--- config.mk ---
export PLATFORM = ihp-sg13g2
export DESIGN_NAME = score_keeper
export DESIGN_NICKNAME = d
export VERILOG_FILES = /design/src/rtl/score_keeper_pkg.sv /design/src/rtl/score_sat.sv /design/src/rtl/score_keeper.sv
export SDC_FILE = /design/constraint.sdc
export NUM_CORES = 1
export LEC_CHECK = 0
export BUFFER_PORTS_ARGS = -buffer_cell sg13g2_buf_2
export CORE_AREA = 35 35 183 171
export DETAILED_ROUTE_END_ITERATION = 10
export DIE_AREA = 0 0 218 206
export GPL_ROUTABILITY_DRIVEN = 0
export PLACE_DENSITY = 0.53
export SLEW_MARGIN = 10
export SYNTH_ARGS = -nofsm -noshare
export SYNTH_HDL_FRONTEND = slang
export SYNTH_SLANG_ARGS = --single-unit
--- constraint.sdc ---
create_clock -name clk -period 6.04 [get_ports clk]
set_clock_uncertainty 0.2 [all_clocks]
set_input_delay 0.906 -clock clk [delete_from_list [all_inputs] [get_ports clk]]
set_output_delay 0.906 -clock clk [all_outputs]
set_load 0.01 [all_outputs]
--- src/rtl/score_keeper_pkg.sv ---
// Shared definitions for the score keeper: FSM state encoding, score width, no-winner code.
// Latency: n/a (constants and a pure helper function only).
// Backpressure: n/a.
package score_keeper_pkg;

    localparam int SCORE_W = 7;

    localparam logic [2:0] NO_WINNER = 3'd0;

    localparam logic [1:0] ST_IDLE = 2'd0;
    localparam logic [1:0] ST_PLAY = 2'd1;
    localparam logic [1:0] ST_SCAN = 2'd2;
    localparam logic [1:0] ST_DONE = 2'd3;

    // Player numbers are 1..4; storage slots are 0..3. Player 4 (3'b100)
    // maps to slot 3 because the low two bits wrap 00 - 1 -> 11.
    function automatic logic [1:0] player_slot(input logic [2:0] player);
        return player[1:0] - 2'd1;
    endfunction

endpackage

--- src/rtl/score_sat.sv ---
// Saturating add/subtract of one score: +ADD_PTS clamped to MAX_SCORE, -SUB_PTS clamped to 0.
// Latency: combinational, zero cycles.
// Backpressure: none; add has priority if both requests are raised.
// Ports: score_in (current score), add/sub (operation requests), score_out (result).
// Macro SCORE_PENALTY_EN: when undefined the subtract path is not built and sub is ignored.
module score_sat
    import score_keeper_pkg::*;
#(
    parameter int ADD_PTS   = 1,
    parameter int SUB_PTS   = 1,
    parameter int MAX_SCORE = 99
) (
    input  logic [SCORE_W-1:0] score_in,
    input  logic               add,
    input  logic               sub,
    output logic [SCORE_W-1:0] score_out
);

    // One extra bit so the sum cannot wrap before the ceiling compare.
    localparam logic [SCORE_W:0] ADD_V = (SCORE_W+1)'(ADD_PTS);
    localparam logic [SCORE_W:0] SUB_V = (SCORE_W+1)'(SUB_PTS);
    localparam logic [SCORE_W:0] MAX_V = (SCORE_W+1)'(MAX_SCORE);

    logic [SCORE_W:0]   sum;
    logic [SCORE_W-1:0] add_res;

    assign sum     = {1'b0, score_in} + ADD_V;
    assign add_res = (sum > MAX_V) ? MAX_V[SCORE_W-1:0] : sum[SCORE_W-1:0];

`ifdef SCORE_PENALTY_EN
    logic [SCORE_W:0]   diff;
    logic [SCORE_W-1:0] sub_res;

    assign diff    = {1'b0, score_in} - SUB_V;
    assign sub_res = ({1'b0, score_in} < SUB_V) ? '0 : diff[SCORE_W-1:0];

    always_comb begin
        score_out = score_in;
        if (add) begin
            score_out = add_res;
        end else if (sub) begin
            score_out = sub_res;
        end
    end
`else
    // Port list and parameters stay identical in both builds.
    logic unused_sub;
    assign unused_sub = ^{sub, SUB_V};

    always_comb begin
        score_out = score_in;
        if (add) begin
            score_out = add_res;
        end
    end
`endif

endmodule

--- src/rtl/score_keeper.sv ---
// Score keeper for 1..4 players: award/penalty events, target win or round-limit scan for leader.
// Latency: events visible 1 cycle later; round-limit result player_count+1 cycles after the last award.
// Backpressure: none; events outside PLAY, to invalid players, or coincident award+penalty are dropped.
// Ports: clk, rst (async active-low), start/player_count/target_score (new game),
//        award/penalty/evt_player (events), player1..4_score, winner, game_over, busy.
// Macro SCORE_PENALTY_EN: when undefined, penalty is ignored and no subtract logic exists.
module score_keeper
    import score_keeper_pkg::*;
#(
    parameter int ADD_PTS    = 1,
    parameter int SUB_PTS    = 1,
    parameter int MAX_SCORE  = 99,
    parameter int MAX_ROUNDS = 20
) (
    input  logic               clk,
    input  logic               rst,
    input  logic               start,
    input  logic [2:0]         player_count,
    input  logic [SCORE_W-1:0] target_score,
    input  logic               award,
    input  logic               penalty,
    input  logic [2:0]         evt_player,
    output logic [SCORE_W-1:0] player1_score,
    output logic [SCORE_W-1:0] player2_score,
    output logic [SCORE_W-1:0] player3_score,
    output logic [SCORE_W-1:0] player4_score,
    output logic [2:0]         winner,
    output logic               game_over,
    output logic               busy
);

    localparam int RND_NEED = $clog2(MAX_ROUNDS + 1);
    localparam int RND_BITS = (RND_NEED > 5) ? RND_NEED : 5;
    localparam logic [RND_BITS-1:0] RND_LIMIT = RND_BITS'(MAX_ROUNDS);

    logic [1:0]          state_q;
    logic [SCORE_W-1:0]  score_q [4];
    logic [RND_BITS-1:0] rnd_q;
    logic [RND_BITS-1:0] rnd_inc;
    logic [2:0]          cnt_q;
    logic [SCORE_W-1:0]  tgt_q;
    logic [2:0]          winner_q;
    logic                game_over_q;
    logic [2:0]          scan_q;
    logic [2:0]          lead_q;
    logic [SCORE_W-1:0]  lead_score_q;

    logic                pen_in;
    logic                ev_ok;
    logic                award_ok;
    logic                pen_ok;
    logic [1:0]          evt_slot;
    logic [1:0]          scan_slot;
    logic [SCORE_W-1:0]  sat_score;
    logic                round_limit;

`ifdef SCORE_PENALTY_EN
    assign pen_in = penalty;
`else
    logic unused_penalty;
    assign unused_penalty = penalty;
    assign pen_in         = 1'b0;
`endif

    // cnt_q is held within 1..4, so this bound also rejects players 5..7.
    assign ev_ok    = (state_q == ST_PLAY) && !start &&
                      (evt_player != 3'd0) && (evt_player <= cnt_q);
    assign award_ok = ev_ok && award && !pen_in;
    assign pen_ok   = ev_ok && pen_in && !award;

    assign evt_slot  = player_slot(evt_player);
    assign scan_slot = player_slot(scan_q);

    score_sat #(
        .ADD_PTS   (ADD_PTS),
        .SUB_PTS   (SUB_PTS),
        .MAX_SCORE (MAX_SCORE)
    ) u_sat (
        .score_in  (score_q[evt_slot]),
        .add       (award_ok),
        .sub       (pen_ok),
        .score_out (sat_score)
    );

    // Saturating increment only matters when the round limit is disabled.
    assign rnd_inc     = (&rnd_q) ? rnd_q : rnd_q + RND_BITS'(1);
    assign round_limit = (MAX_ROUNDS != 0) && (rnd_inc == RND_LIMIT);

    always_ff @(posedge clk or negedge rst) begin
        if (!rst) begin
            state_q      <= ST_IDLE;
            for (int i = 0; i < 4; i++) score_q[i] <= '0;
            rnd_q        <= '0;
            cnt_q        <= '0;
            tgt_q        <= '0;
            winner_q     <= NO_WINNER;
            game_over_q  <= 1'b0;
            scan_q       <= '0;
            lead_q       <= NO_WINNER;
            lead_score_q <= '0;
        end else begin
            game_over_q <= 1'b0;
            if (start) begin
                for (int i = 0; i < 4; i++) score_q[i] <= '0;
                rnd_q    <= '0;
                winner_q <= NO_WINNER;
                tgt_q    <= target_score;
                // Out-of-range counts are pulled into 1..4 so SCAN always terminates.
                if (player_count == 3'd0) begin
                    cnt_q <= 3'd1;
                end else if (player_count > 3'd4) begin
                    cnt_q <= 3'd4;
                end else begin
                    cnt_q <= player_count;
                end
                state_q <= ST_PLAY;
            end else begin
                case (state_q)
                    ST_PLAY: begin
                        if (award_ok || pen_ok) begin
                            score_q[evt_slot] <= sat_score;
                        end
                        if (award_ok) begin
                            rnd_q <= rnd_inc;
                            if (sat_score >= tgt_q) begin
                                winner_q    <= evt_player;
                                game_over_q <= 1'b1;
                                state_q     <= ST_DONE;
                            end else if (round_limit) begin
                                scan_q  <= 3'd1;
                                state_q <= ST_SCAN;
                            end
                        end
                    end
                    ST_SCAN: begin
                        if (scan_q <= cnt_q) begin
                            // Player 1 seeds the leader; only a strictly higher
                            // score displaces it, so ties stay with the lower index.
                            if ((scan_q == 3'd1) || (score_q[scan_slot] > lead_score_q)) begin
                                lead_q       <= scan_q;
                                lead_score_q <= score_q[scan_slot];
                            end
                            scan_q <= scan_q + 3'd1;
                        end else begin
                            winner_q    <= lead_q;
                            game_over_q <= 1'b1;
                            state_q     <= ST_DONE;
                        end
                    end
                    default: begin
                        // IDLE waits for start; DONE holds scores and winner.
                    end
                endcase
            end
        end
    end

    assign player1_score = score_q[0];
    assign player2_score = score_q[1];
    assign player3_score = score_q[2];
    assign player4_score = score_q[3];
    assign winner        = winner_q;
    assign game_over     = game_over_q;
    assign busy          = (state_q == ST_PLAY) || (state_q == ST_SCAN);

endmodule

Word level (Yosys, flattened, before mapping). Cells that the tools add are included.

Register bits after elaboration: 62. Input bits: 18. Word-level logic and storage cells: 103.

Add/subtract/negate cells: 5. $lt $le $gt $ge: 9. Equal/unequal tests: 12. Muxes and demuxes: 41. Bitwise gates (word level): 3. Reductions and logical operators: 20.

Operator list (number): 28-bit two-way mux (3); 7-bit two-way mux (7); 3-bit two-way mux (10); 7-bit binary-select mux with 2-bit select (2); 28-bit bitwise mux (1); 5-bit two-way mux (4); 7-bit demux with 2-bit select (1); 3-bit case mux with 2 select lines (2); 4-bit AND reduction (3); 2-bit two-way mux (5); 3-bit inequality test (second input constant) (3); 7-bit by 1-bit adder with 8-bit output (second input constant) (1); 8-bit by 7-bit greater-than comparator with 1-bit output (second input constant) (1); 2-bit inequality test (second input constant) (4); 7-bit >= comparator (1); 7-bit greater-than comparator (1); 3-bit >= comparator (second input constant) (2); 3-bit less-or-equal comparator (2); 2-bit inverter with 3-bit output (2); 6-bit AND reduction (1); 2-bit nonzero test (3); 3-bit nonzero test (2); 5-bit by 1-bit adder with 5-bit output (second input constant) (1); 5-bit equality test (second input constant) (1); other kinds (18) (27).

Logic depth before layout (Yosys ltp). Gate-level depths: netlist of run 1.

Word-level depth: 14. Mapped depth: 13.

Modules after synthesis. From an unflattened synthesis of run 1, not the netlist that was laid out.

Cells, all modules: 363. Area total of the unflattened synthesis: 6616.8 um^2.

Modules (own cells, without submodules): score_keeper (instances 1, cells an instance 333, area each 6315.7 um^2); score_sat (instances 1, cells an instance 30, area each 301.1 um^2).

Worst setup path after synthesis of run 1. Ideal clock, no wire load.

Kind: in2reg. From: input evt_player[0]. To: register game_over_q, in the netlist game_over. Library setup time: 0.127 ns. Arrival: 2.484 ns. Setup slack: 3.230 ns. Cell stages on the path: 13. Buffers on the path: 3. Cell sequence: buf_16 -> buf_16 -> mux4_1 -> and2_1 -> buf_8 -> nand4_1 -> nor2_2 -> o21ai_1 -> a221oi_1 -> nor3_1 -> a21oi_2 -> nand3_1 -> a21oi_1.

Cells in the longest elaborated chain, start to end: 14. Elaborated cells on any way between the ends: 19.

Ends and longest elaborated chain: from (decl) (line score_keeper.sv:22) `input logic [2:0] evt_player,`; 2-bit by 1-bit subtractor with 2-bit output (line score_keeper_pkg.sv:18) `return player[1:0] - 2'd1;`; 2-bit inverter with 3-bit output (implied by the code) (line score_keeper.sv:79) `.score_in (score_q[evt_slot]),`; 7-bit binary-select mux with 2-bit select (line score_keeper.sv:79); 7-bit two-way mux (implied by the code) (2 in a row) (line score_keeper.sv:79); 7-bit by 1-bit adder with 8-bit output (line score_sat.sv:27) `assign sum = {1'b0, score_in} + ADD_V;`; 8-bit by 7-bit greater-than comparator with 1-bit output (line score_sat.sv:28) `assign add_res = (sum > MAX_V) ? MAX_V[SCORE_W-1:0] : sum[SCORE_W-1:0];`; 7-bit two-way mux (line score_sat.sv:28); 7-bit two-way mux (line score_sat.sv:52) `if (add) begin`; 7-bit >= comparator (line score_keeper.sv:125) `if (sat_score >= tgt_q) begin`; 1-bit two-way mux (line score_keeper.sv:125); 1-bit two-way mux (*) (line score_keeper.sv:123) `if (award_ok) begin`; 1-bit case mux with 2 select lines (*) (line score_keeper.sv:118) `case (state_q)`; 1-bit two-way mux (*) (line score_keeper.sv:103) `if (start) begin`; to (signal assigned) (line score_keeper.sv:97) `game_over_q <= 1'b0;`; to (signal assigned) (line score_keeper.sv:102) `game_over_q <= 1'b0;`; to (signal assigned) (line score_keeper.sv:127) `game_over_q <= 1'b1;`; to (decl) (line score_keeper.sv:43) `logic game_over_q;`.

Mark *: on every way between the ends. The rest lies on a longest branch, timed or not. The select of a mux whose other input is x is not followed. A chain may end at the register's enable or synchronous reset.

Worst setup path in the final report of run 1.
From: input evt_player[1]. To: register scan_q[1].

Cells in the longest elaborated chain, start to end: 12. Elaborated cells on any way between the ends: 18.

Ends and longest elaborated chain: 2-bit by 1-bit subtractor with 2-bit output (line score_keeper_pkg.sv:18); 2-bit inverter with 3-bit output (implied by the code) (line score_keeper.sv:79); 7-bit binary-select mux with 2-bit select (line score_keeper.sv:79); 7-bit two-way mux (implied by the code) (2 in a row) (line score_keeper.sv:79); 7-bit by 1-bit adder with 8-bit output (line score_sat.sv:27); 8-bit by 7-bit greater-than comparator with 1-bit output (line score_sat.sv:28); 7-bit two-way mux (line score_sat.sv:28); 7-bit two-way mux (line score_sat.sv:52); 7-bit >= comparator (line score_keeper.sv:125); 2-bit inequality test (no source line); 6-bit AND reduction (no source line) (*); to (signal assigned) (line score_keeper.sv:143) `scan_q <= scan_q + 3'd1;`; to (decl) (line score_keeper.sv:44) `logic [2:0] scan_q;`.

Marked as above.

==> summary.txt, run 1 <==
Run status
  • Run status: finished, violations left
  • Failing checks: max-fanout violations

Synth
  • Cells after Synth: approximately 400
  • Top FF cell, synth: dfrbpq_1
  • Post-Synthesis Cell Area: just under 7000 um^2
  • Mean Syn Cell Area: around 16 um^2
  • Post-synthesis sequential area ratio: 0.450
  • Yosys Warn Count: 1
  • Synth cell types: 34
  • Seq cells post-synth: 62
  • Syn Nets: 430

Layout
  • Utilization of the core after routing: 0.403
  • Post-route cell area: around 8000 um^2
  • Nets: roughly 510
  • Area of the multi-input gates: between 3000 and 4000 um^2
  • Share of layout cells above drive strength 1: 0.149
  • Reg area: between 3000 and 4000 um^2
  • Commonest non-fill, non-tap cell in the layout: nand2_1
  • Synth-to-layout area growth: 16.7%
  • Fillers: between 1000 and 1500
  • # diodes: 0
  • Most frequent cells in the layout: 83 x nand2_1, 62 x dfrbpq_1, 54 x o21ai_1

Setup path
  • Nature of the critical path endpoint: register
  • R2r endpoint: scan_q[1]
  • Critical path origin: evt_player[1]
  • Critical Path Fanout Max: 8
  • Worst R2R Path Depth: 11
  • Critical path cell sequence: buf_2, buf_1, nand2_1, nor3_2, or3_1, buf_1, a21oi_1, mux2_1, o21ai_1, nand4_1, a21oi_2, a21oi_1, o21ai_1
  • Critical path arrival: 3.19 ns
  • R2R Path Start: state_q[0]
  • Worst path required time: 6.00 ns
  • Setup crit start kind: input pin
  • Critical Path Max Stage Delay: 0.27 ns
  • Crit path to: scan_q[1]
  • Setup Crit Path Kind: in -> reg
  • Slowest CP cell: nand2_1
  • R2R Setup Slk: 3.54 ns

Die
  • DIE HEIGHT: 206 um
  • Num rows: 35
  • # IOs: approximately 50
  • Die X: 218 um
  • DIE AREA: roughly 45000 um^2
  • Initial Util: 0.345
  • N_taps: 0
  • Total core area: a little under 20000 um^2

Routing
  • Antenna-violating nets left: 0
  • Drt first-iter violations: 174
  • Routed length on Metal4: 173 um
  • Pre-antenna DRT Iters: 4
  • Wire length on Metal3: around 6900 um
  • Drt drc: 0
  • Post-DR vias/cell: ~6.4
  • Metal2 wire length: about 8100 um
  • DR WL/cell: a little over 30 um
  • Vias: about 3100
  • Post-Route WL: 15200 um

STA
  • Final Max Tran Viols: 0
  • F_max: a little over 300 MHz
  • Worst hold slack: around 0.08 ns
  • Final worst-path cycle share: 0.535
  • Final hold vios: 0
  • Min Tclk post-route: between 3 and 4 ns
  • Worst Max-Slew Pin Slew: around 0.48 ns
  • Post-route setup slack: between 2 and 3 ns
  • Number of setup violations in the final report: 0
  • Slew HR: 0.809
  • Max-fanout violation count: 1
  • TNS Setup: 0 ns
  • RSZ-0062 raised after global routing: no

Global route
  • Number of global-route vias before repair: ~3300
  • Initial antenna violation count: 0
  • Gr usage total: 0.0451
  • GRT overflow: 0
  • Global-route wire length before repair: around 23000 um
  • Largest net degree at the start of global routing: 17

Clock network
  • # resized after CTS: 0
  • CTS Sinks: 62
  • Num CTS Buffers: 17
  • Root Driver: buf_8
  • TritonCTS clock tree: done
  • Reg clk slew, reported paths: 0.03 ns
  • Htree depth: 4
  • Clock Tree Buf Depth: 2
  • Setup bufs post-CTS: 0
  • Worst skew pair latency: between 0.2 and 0.3 ns
  • Hold Buf Count CTS: 0

Run
  • Max_cap viols: 0

Placement
  • Port Buffers: just under 50
  • Cell Area, Placed: 7110 um^2
  • Detailed Place HPWL: 12000 um
  • Post-Place Setup Slack: between 2 and 3 ns

Pwr
  • Worst VDD drop: between 2000 and 2500 uV
  • Power per Cell Area: between 150 and 200 nW/um^2
  • Static leakage: about 770 nW

Min path
  • Worst hold path class: reg -> reg
-- routing by layer --
layer | track usage | part of all wire
Metal2 | 0.109 | 0.53
Metal3 | 0.0753 | 0.46
Metal4 | 0 | 0.011
Metal5 | 0 | 0
-- stage by stage --
step / total power [mW] / cells
after floorplan: 0.615 / 412
after global placement: 0.635 / 470
after detailed placement: 0.636 / 470
after CTS: 1.19 / 489
after global routing: 1.22 / 489
final: 1.18 / 489
-- final cells by class --
type	count	share of cell area
Multi-Input combinational cell	309	0.419
Sequential cell	62	0.386
Clock buffer	17	0.0952
Timing Repair Buffer	80	0.0850
Inverter	19	0.0131
Clock inverter	2	0.00138
-- worst min-delay path by stage --
stage | cells past startpoint | to | from
floorplan | 2 | lead_q[2] | lead_q[2]
global placement | 2 | lead_q[2] | lead_q[2]
detailed placement | 2 | lead_q[2] | lead_q[2]
CTS | 2 | lead_q[2] | lead_q[2]
global route | 2 | lead_q[2] | lead_q[2]
finish | 2 | lead_q[2] | lead_q[2]
-- synth_stat cells (11+ instances only) --
cell / count / area (um^2)
a21oi_1: 18 / 163
and2_1: 11 / 99.8
buf_1: 11 / 79.8
dfrbpq_1: 62 / 3040
inv_1: 19 / 103
mux2_1: 14 / 254
mux4_1: 14 / 533
nand2_1: 83 / 602
nand2b_1: 11 / 99.8
nor2_1: 25 / 181
nor3_1: 16 / 145
o21ai_1: 54 / 490
-- power breakdown --
| part | total (mW) | switching (mW) | internal (mW) |
|---|---|---|---|
| Clock | 0.552 | 0.155 | 0.396 |
| Combinational | 0.0590 | 0.0345 | 0.0245 |
| Sequential | 0.572 | 0.00568 | 0.566 |
-- worst max-delay path: cells and delay by family --
family / cells / cell delay, ns
AND/OR/NAND/NOR: 4 / 0.99
AO/OA/AOI/OAI: 5 / 0.66
buffers and inverters: 3 / 0.49
multiplexers: 1 / 0.15
-- cell families (layout without fill, tap and decap cells) --
family,Yosys count,count (layout),synth area share
simple gates,186,186,0.231
xor+xnor,4,4,0.00861
flops,62,62,0.450
compound gates,91,91,0.133
mux,28,28,0.117
buf+inv,41,118,0.0602
-- state kept, by name, summed over array words and instances, names as in the netlist --
name	flops
cnt_q	3
game_over	1
lead_q	3
lead_score_q	7
player1_score	7
player2_score	7
player3_score	7
player4_score	7
rnd_q	5
scan_q	3
state_q	2
tgt_q	7
winner	3
Note: power is estimated with default switching activity, not from simulation.
==> inputs of run 2 (changes only) <==
--- a/config.mk
+++ b/config.mk
@@ -5,12 +5,13 @@
 export SDC_FILE = /design/constraint.sdc
 export NUM_CORES = 1
 export LEC_CHECK = 0
+export ABC_AREA = 1
 export BUFFER_PORTS_ARGS = -buffer_cell sg13g2_buf_2
-export CORE_AREA = 35 35 183 171
+export CORE_AREA = 35 35 179 168
 export DETAILED_ROUTE_END_ITERATION = 10
-export DIE_AREA = 0 0 218 206
+export DIE_AREA = 0 0 214 203
 export GPL_ROUTABILITY_DRIVEN = 0
-export PLACE_DENSITY = 0.53
+export PLACE_DENSITY = 0.56
 export SLEW_MARGIN = 10
 export SYNTH_ARGS = -nofsm -noshare
 export SYNTH_HDL_FRONTEND = slang
==> constraint.sdc (replaced) <==
create_clock -name clk -period 2.6 [get_ports clk]
set_clock_uncertainty 0.2 [all_clocks]
set_input_delay 0.39 -clock clk [delete_from_list [all_inputs] [get_ports clk]]
set_output_delay 0.39 -clock clk [all_outputs]
set_load 0.01 [all_outputs]
==> run 2 against run 1 <==
  * The run still ends with max-fanout violations unresolved
  * Flip-flop and latch count unchanged
  * Power increased to 2.6 times the previous value
  * Final area increased by 0.41%
  * Non-clock buffer count rose by 23
  * Largest cell class is now registers
  * Highest routed layer unchanged
==> summary.txt, run 2 <==
Run status
  • Run status: finished, violations left (unchanged)
  • Failing checks: max-fanout violations (unchanged)

Global route
  • Initial antenna violation count: 0 (unchanged)
  • GRT overflow: 0 (unchanged)
  • Global-route wire length before repair: 23100 um (was 23000 um)
  • Largest net degree at the start of global routing: 17 (unchanged)
  • Gr usage total: 0.0477 (was 0.0451)
  • Number of global-route vias before repair: 3435 (was 3250)

Synth
  • Yosys Warn Count: 1 (unchanged)
  • Synth top area share: 0.473 (was 0.450)
  • Post-Synthesis Cell Area: 6420 um^2 (was 6750 um^2)
  • Syn Nets: 492 (was 430)
  • Cells after Synth: 474 (was 412)
  • Most numerous cell in the Yosys netlist: nand2_1 (unchanged)
  • Post-synthesis sequential area ratio: 0.473 (was 0.450)
  • Cell taking the most area after synthesis: dfrbpq_1 (unchanged)
  • Seq cells post-synth: 62 (unchanged)
  • Most area-consuming cells after synthesis: dfrbpq_1 47%, nand2_1 13%, o21ai_1 9.6% (was dfrbpq_1 45%, nand2_1 8.9%, mux4_1 7.9%)
  • Top FF cell, synth: dfrbpq_1 (unchanged)
  • Mean Syn Cell Area: 13.5 um^2 (was 16.4 um^2)
  • Synth cell types: 26 (was 34)
  • Top post-synthesis cells by count: 115 x nand2_1, 68 x o21ai_1, 62 x dfrbpq_1 (was 83 x nand2_1, 62 x dfrbpq_1, 54 x o21ai_1)

Die
  • DIE HEIGHT: 203 um (was 206 um)
  • # IOs: 51 (unchanged)
  • Die X: 214 um (was 218 um)
  • DIE AREA: 43400 um^2 (was 44900 um^2)
  • N_taps: 0 (unchanged)
  • Total core area: 18400 um^2 (was 19600 um^2)
  • Num rows: 34 (was 35)
  • Initial Util: 0.348 (was 0.345)

Routing
  • Pre-antenna DRT Iters: 4 (unchanged)
  • Post-Route WL: 15200 um (about the same)
  • DR WL/cell: 26.1 um (was 31.0 um)
  • Post-DR vias/cell: 5.83 (was 6.40)
  • Vias: 3402 (was 3132)
  • Drt first-iter violations: 135 (was 174)
  • Drt drc: 0 (unchanged)
  • Antenna-violating nets left: 0 (unchanged)

Layout
  • Post-route cell area: 7910 um^2 (was 7870 um^2)
  • Utilization of the core after routing: 0.429 (was 0.403)
  • # diodes: 0 (unchanged)
  • Synth-to-layout area growth: 23.2% (was 16.7%)
  • Non-filler cells, final: 584 (was 489)
  • Commonest non-fill, non-tap cell in the layout: nand2_1 (unchanged)
  • Nets: 602 (was 507)
  • Share of layout cells above drive strength 1: 0.163 (was 0.149)
  • Most frequent cells in the layout: 115 x nand2_1, 68 x o21ai_1, 62 x inv_1, 62 x dfrbpq_1, 53 x buf_2 (was 83 x nand2_1, 62 x dfrbpq_1, 54 x o21ai_1)

Clock network
  • Root Driver: buf_8 (unchanged)
  • # resized after CTS: 0 (unchanged)
  • Num CTS Buffers: 17 (unchanged)
  • TritonCTS clock tree: done (unchanged)
  • Htree depth: 4 (unchanged)
  • CTS Sinks: 62 (unchanged)
  • Clock Tree Buf Depth: 2 (unchanged)
  • Reg clk slew, reported paths: 0.03 ns (about the same)
  • Worst skew pair latency: 0.30 ns (was 0.29 ns)

Setup path
  • Worst path required time: 2.58 ns (was 6.00 ns)
  • Setup Crit Path Kind: in -> reg (unchanged)
  • Setup crit start kind: input pin (unchanged)
  • Critical path arrival: 2.29 ns (was 3.19 ns)
  • Critical Path Fanout Max: 6 (was 8)
  • Nature of the critical path endpoint: register (unchanged)

STA
  • Worst hold slack: 0.0652 ns (was 0.0800 ns)
  • Worst Max-Slew Pin Slew: 0.349 ns (was 0.479 ns)
  • RSZ-0062 raised after global routing: no (unchanged)
  • Final hold vios: 0 (unchanged)
  • Slew HR: 0.861 (was 0.809)
  • Max-fanout violation count: 1 (unchanged)
  • TNS Setup: 0 ns (unchanged)
  • Post-route setup slack: 0.291 ns (was 2.81 ns)
  • F_max: approximately 430 MHz
  • Number of setup violations in the final report: 0 (unchanged)
  • Min Tclk post-route: about 2.3 ns
  • Final Max Tran Viols: 0 (unchanged)
  • Final worst-path cycle share: 0.888

Min path
  • Worst hold path class: in -> reg (was reg -> reg)

Placement
  • Port Buffers: 49 (unchanged)
  • Detailed Place HPWL: 12500 um (was 12000 um)
  • Cell Area, Placed: 7140 um^2 (was 7110 um^2)
  • Post-Place Setup Slack: -0.0108 ns (was 2.57 ns)
  • Dpl cells: 564 (was 470)

Pwr
  • Power per Cell Area: 396 nW/um^2 (was 150 nW/um^2)
  • Total power draw: 3.13 mW (was 1.18 mW)
  • Worst VDD drop: 6380 uV (was 2070 uV)
  • Static leakage: 699 nW (was 773 nW)

Run
  • Max_cap viols: 0 (unchanged)
## run 2: path summary, 6_finish.rpt
path | start | endpoint | slack, ns | cells after the start
min in group asynchronous | rst | cnt_q[2] | 0.14 | 1
worst max-delay path | evt_player[0] | winner[2] | 0.29 | 24
worst max register to register | scan_q[0] | lead_score_q[0] | 0.32 | 19
max in group asynchronous | rst | player3_score[4] | 1.51 | 3
worst min register to register | winner[2] | winner[2] | 0.09 | 2
worst min-delay path | target_score[1] | tgt_q[1] | 0.07 | 3
## run 2: per-layer routing
| metal | GRT usage | vias to the layer above | wire length (um) |
|---|---|---|---|
| Metal1 | - | 1811 | - |
| Metal2 | 0.110 | 1521 | 7610 |
| Metal3 | 0.0820 | 70 | 7100 |
| Metal4 | 0.000788 | 0 | 532 |
| Metal5 | 0 | - | 0 |
## run 2: kinds of logic after synthesis
| family | count (synthesis) | share of synthesized area |
|---|---|---|
| buffers and inverters | 75 | 0.0735 |
| multiplexers | 3 | 0.00848 |
| AND/OR/NAND/NOR | 222 | 0.279 |
| XOR/XNOR | 2 | 0.00452 |
| AO/OA/AOI/OAI | 110 | 0.162 |
| flip-flops | 62 | 0.473 |
## run 2: what timing repair did
item | 4_1_cts | 5_1_grt
hold buffers | 0 | 0
hold endpoints to repair | 0 | 0
setup buffers | 0 | 1
setup endpoints to repair | 0 | 1
## run 2: worst max-delay path, cell delays in order
cell and delay, ns:
buf_2 0.10, buf_2 0.11, nand2_2 0.10, inv_1 0.09
a21oi_1 0.08, nand2_1 0.07, buf_1 0.12, nand4_1 0.15
nand3_1 0.09, nand2_2 0.09, nand2_1 0.07, nor2b_1 0.06
a21oi_1 0.10, nor2_1 0.05, nor2_1 0.08, nand2_2 0.06
nand2_2 0.03, nand2_2 0.08, nand2_2 0.05, nand3_1 0.08
buf_4 0.10, nand2_2 0.05, nand2_1 0.06, nand2_1 0.03
## run 2: report_power, final
group          switching, mW  total (mW)  internal [mW]
registers             0.0396        1.46           1.42
clock network          0.360        1.28          0.922
logic                  0.254       0.392          0.137
## run 2: area by class of cell
class / instances / area (um^2)
clock buffers: 17 / 749
clock inverters: 2 / 10.9
fillers: 1174 / 10500
inverters: 63 / 348
multi-input cells: 337 / 2910
flip-flops and latches: 62 / 3040
repair buffers: 103 / 851
==> inputs of run 3 (changes only) <==
--- a/config.mk
+++ b/config.mk
@@ -7,11 +7,11 @@
 export LEC_CHECK = 0
 export ABC_AREA = 1
 export BUFFER_PORTS_ARGS = -buffer_cell sg13g2_buf_2
-export CORE_AREA = 35 35 179 168
+export CORE_AREA = 35 35 170 160
 export DETAILED_ROUTE_END_ITERATION = 10
-export DIE_AREA = 0 0 214 203
+export DIE_AREA = 0 0 205 195
 export GPL_ROUTABILITY_DRIVEN = 0
-export PLACE_DENSITY = 0.56
+export PLACE_DENSITY = 0.62
 export SLEW_MARGIN = 10
 export SYNTH_ARGS = -nofsm -noshare
 export SYNTH_HDL_FRONTEND = slang
==> run 3 against run 2 <==
  * The run still ends with max-fanout violations unresolved
  * First-iteration DRC count grew 13%
  * Wire length down 2.5%
  * Cell count fell by 0.51%
  * Largest power group unchanged
  * Largest cell class unchanged
  * Critical path type is now reg -> reg
  * Via count fell by 0.79%
  * Highest routed layer is now Metal5
==> summary.txt, run 3 (synthesized netlist as in run 2, its figures left out) <==
Run status
  • Run status: finished, violations left (unchanged)
  • Failing checks: max-fanout violations (unchanged)

Die
  • N_taps: 0 (unchanged)
  • DIE HEIGHT: 195 um (was 203 um)
  • # IOs: 51 (unchanged)
  • DIE AREA: 40000 um^2 (was 43400 um^2)
  • Initial Util: 0.393 (was 0.348)
  • Total core area: 16300 um^2 (was 18400 um^2)
  • Die X: 205 um (was 214 um)
  • Num rows: 32 (was 34)

Setup path
  • Crit path to: lead_score_q[3] (was winner[2])
  • Slowest CP cell: dfrbpq_1 (was nand4_1)
  • R2R Path Start: scan_q[0] (unchanged)
  • Worst path required time: 2.60 ns (was 2.58 ns)
  • CP Buf/Inv Count: 4 (was 5)
  • R2r endpoint: lead_score_q[3] (was lead_score_q[0])
  • Setup Crit Path Kind: reg -> reg (was in -> reg)
  • Critical path origin: scan_q[0] (was evt_player[0])
  • Critical path arrival: 2.34 ns (was 2.29 ns)
  • Critical Path Max Stage Delay: 0.22 ns (was 0.15 ns)
  • Worst R2R Path Depth: 18 (was 19)
  • Crit. path cell count: 18 (was 24)
  • Critical path's top delay family: buffers and inverters (was simple AND/OR/NAND/NOR gates)
  • R2R Setup Slk: 0.25 ns (was 0.32 ns)
  • CP most frequent cell: o21ai_1 (was nand2_2)
  • Critical path cell sequence: buf_1, buf_1, nand2_1, o21ai_1, a22oi_1, o21ai_1, nor2_1, o21ai_1, nand3_1, nand2_1, a21oi_1, a21oi_1, nor2b_1, o21ai_1, nand4_1, buf_1, buf_1, o21ai_1 (was buf_2, buf_2, nand2_2, inv_1, a21oi_1, nand2_1, buf_1, nand4_1, nand3_1, nand2_2, nand2_1, nor2b_1, a21oi_1, nor2_1, nor2_1, nand2_2, nand2_2, nand2_2, nand2_2, nand3_1, buf_4, nand2_2, nand2_1, nand2_1)
  • Critical Path Fanout Max: 8 (was 6)
  • Nature of the critical path endpoint: register (unchanged)
  • Setup crit start kind: register (was input pin)

STA
  • Slew HR: 0.872 (was 0.861)
  • Final Max Tran Viols: 0 (unchanged)
  • Max-fanout violation count: 1 (unchanged)
  • Final hold vios: 0 (unchanged)
  • TNS Setup: 0 ns (unchanged)
  • RSZ-0062 raised after global routing: no (unchanged)
  • Number of setup violations in the final report: 0 (unchanged)
  • Final worst-path cycle share: 0.902 (was 0.888)
  • F_max: 426 MHz (was 433 MHz)
  • Worst Max-Slew Pin Slew: 0.322 ns (was 0.349 ns)
  • Min Tclk post-route: 2.35 ns (was 2.31 ns)

Clock network
  • Htree depth: 4 (unchanged)
  • Num CTS Buffers: 17 (unchanged)
  • Setup bufs post-CTS: 0 (unchanged)
  • Hold Buf Count CTS: 1 (was 0)
  • Root Driver: buf_4 (was buf_8)
  • Reg clk slew, reported paths: 0.03 ns (about the same)
  • CTS Sinks: 62 (unchanged)
  • # resized after CTS: 0 (unchanged)
  • Worst skew pair latency: 0.33 ns (was 0.30 ns)
  • Clock Tree Buf Depth: 2 (unchanged)
  • TritonCTS clock tree: done (unchanged)

Routing
  • Post-Route WL: 14900 um (was 15200 um)
  • Drt drc: 0 (unchanged)
  • Routed length on Metal4: 249 um (was 532 um)
  • Metal2 wire length: 7730 um (was 7610 um)
  • DR WL/cell: 25.6 um (was 26.1 um)
  • Antenna-violating nets left: 0 (unchanged)
  • Drt first-iter violations: 152 (was 135)
  • Vias: 3375 (was 3402)
  • Wire length on Metal3: 6830 um (was 7100 um)
  • Post-DR vias/cell: 5.81 (was 5.83)
  • Pre-antenna DRT Iters: 4 (unchanged)
  • Max layer used: Metal5 (was Metal4)

Layout
  • Post-route cell area: 7540 um^2 (was 7910 um^2)
  • Nets: 599 (was 602)
  • Most frequent cells in the layout: 115 x nand2_1, 68 x o21ai_1, 62 x inv_1, 62 x dfrbpq_1, 51 x buf_2 (was 115 x nand2_1, 68 x o21ai_1, 62 x inv_1, 62 x dfrbpq_1, 53 x buf_2)
  • Synth-to-layout area growth: 17.5% (was 23.2%)
  • Share of layout cells above drive strength 1: 0.160 (was 0.163)
  • # diodes: 0 (unchanged)
  • Commonest non-fill, non-tap cell in the layout: nand2_1 (unchanged)

Min path
  • Worst hold path class: in -> reg (unchanged)

Placement
  • Cell Area, Placed: 7120 um^2 (was 7140 um^2)
  • Port Buffers: 49 (unchanged)
  • Detailed Place HPWL: 12100 um (was 12500 um)

Run
  • Max_cap viols: 0 (unchanged)

Pwr
  • Static leakage: 581 nW (was 699 nW)
  • Worst VDD drop: 9470 uV (was 6380 uV)
  • Power per Cell Area: 343 nW/um^2 (was 396 nW/um^2)
  • Total power draw: 2.58 mW (was 3.13 mW)

Global route
  • GRT overflow: 0 (unchanged)
  • Initial antenna violation count: 0 (unchanged)
  • Gr usage total: 0.0496 (was 0.0477)
  • Largest net degree at the start of global routing: 17 (unchanged)
  • Global-route wire length before repair: 22500 um (was 23100 um)
  • Number of global-route vias before repair: 3431 (was 3435)
-- run 3: worst min-delay path, delay by kind of cell --
family	cells	cell delay, ns
and+or+nand+nor	1	0.03
AOI/OAI and AO/OA	1	0.04
buffers and inverters	1	0.06
-- run 3: area by class of cell --
| type | count | area, um^2 |
|---|---|---|
| Inverter | 63 | 348 |
| Fill cell | 1008 | 8770 |
| Clock inverter | 2 | 10.9 |
| Clock buffer | 17 | 392 |
| Sequential cell | 62 | 3040 |
| Timing Repair Buffer | 100 | 844 |
| Multi-Input combinational cell | 337 | 2910 |
-- run 3: how the worst min path moves through the flow --
stage / to / from / cells after the start / slack [ns]
after floorplan: state_q[0] / state_q[0] / 2 / 0.07
after global placement: winner[2] / winner[2] / 2 / 0.08
after detailed placement: winner[0] / winner[0] / 2 / 0.08
after CTS: tgt_q[2] / target_score[2] / 3 / 0.008
after global routing: tgt_q[2] / target_score[2] / 3 / 0.007
final: tgt_q[2] / target_score[2] / 3 / 0.02
-- run 3: power breakdown --
group	total, mW	internal [mW]	switching, mW
registers	1.45	1.41	0.0392
logic	0.394	0.136	0.258
clock network	0.736	0.465	0.271
-- run 3: per-stage QoR --
stage | hold slack (ns) | cells | setup slack [ns] | util
3_5_place_dp | 0.0802 | 561 | -0.0314 | 0.436
3_3_place_gp | 0.0786 | 561 | 0.0470 | 0.436
5_1_grt | 0.00746 | 581 | 0.0332 | 0.462
6_report | 0.0202 | 581 | 0.255 | 0.462
2_1_floorplan | 0.0660 | 474 | 0.344 | -
4_1_cts | 0.00780 | 581 | 0.293 | 0.462
-- run 3: per-layer routing --
layer,vias to the layer above,GRT usage
Metal1,1809,-
Metal2,1508,0.116
Metal3,55,0.0853
Metal4,3,0
Metal5,-,0
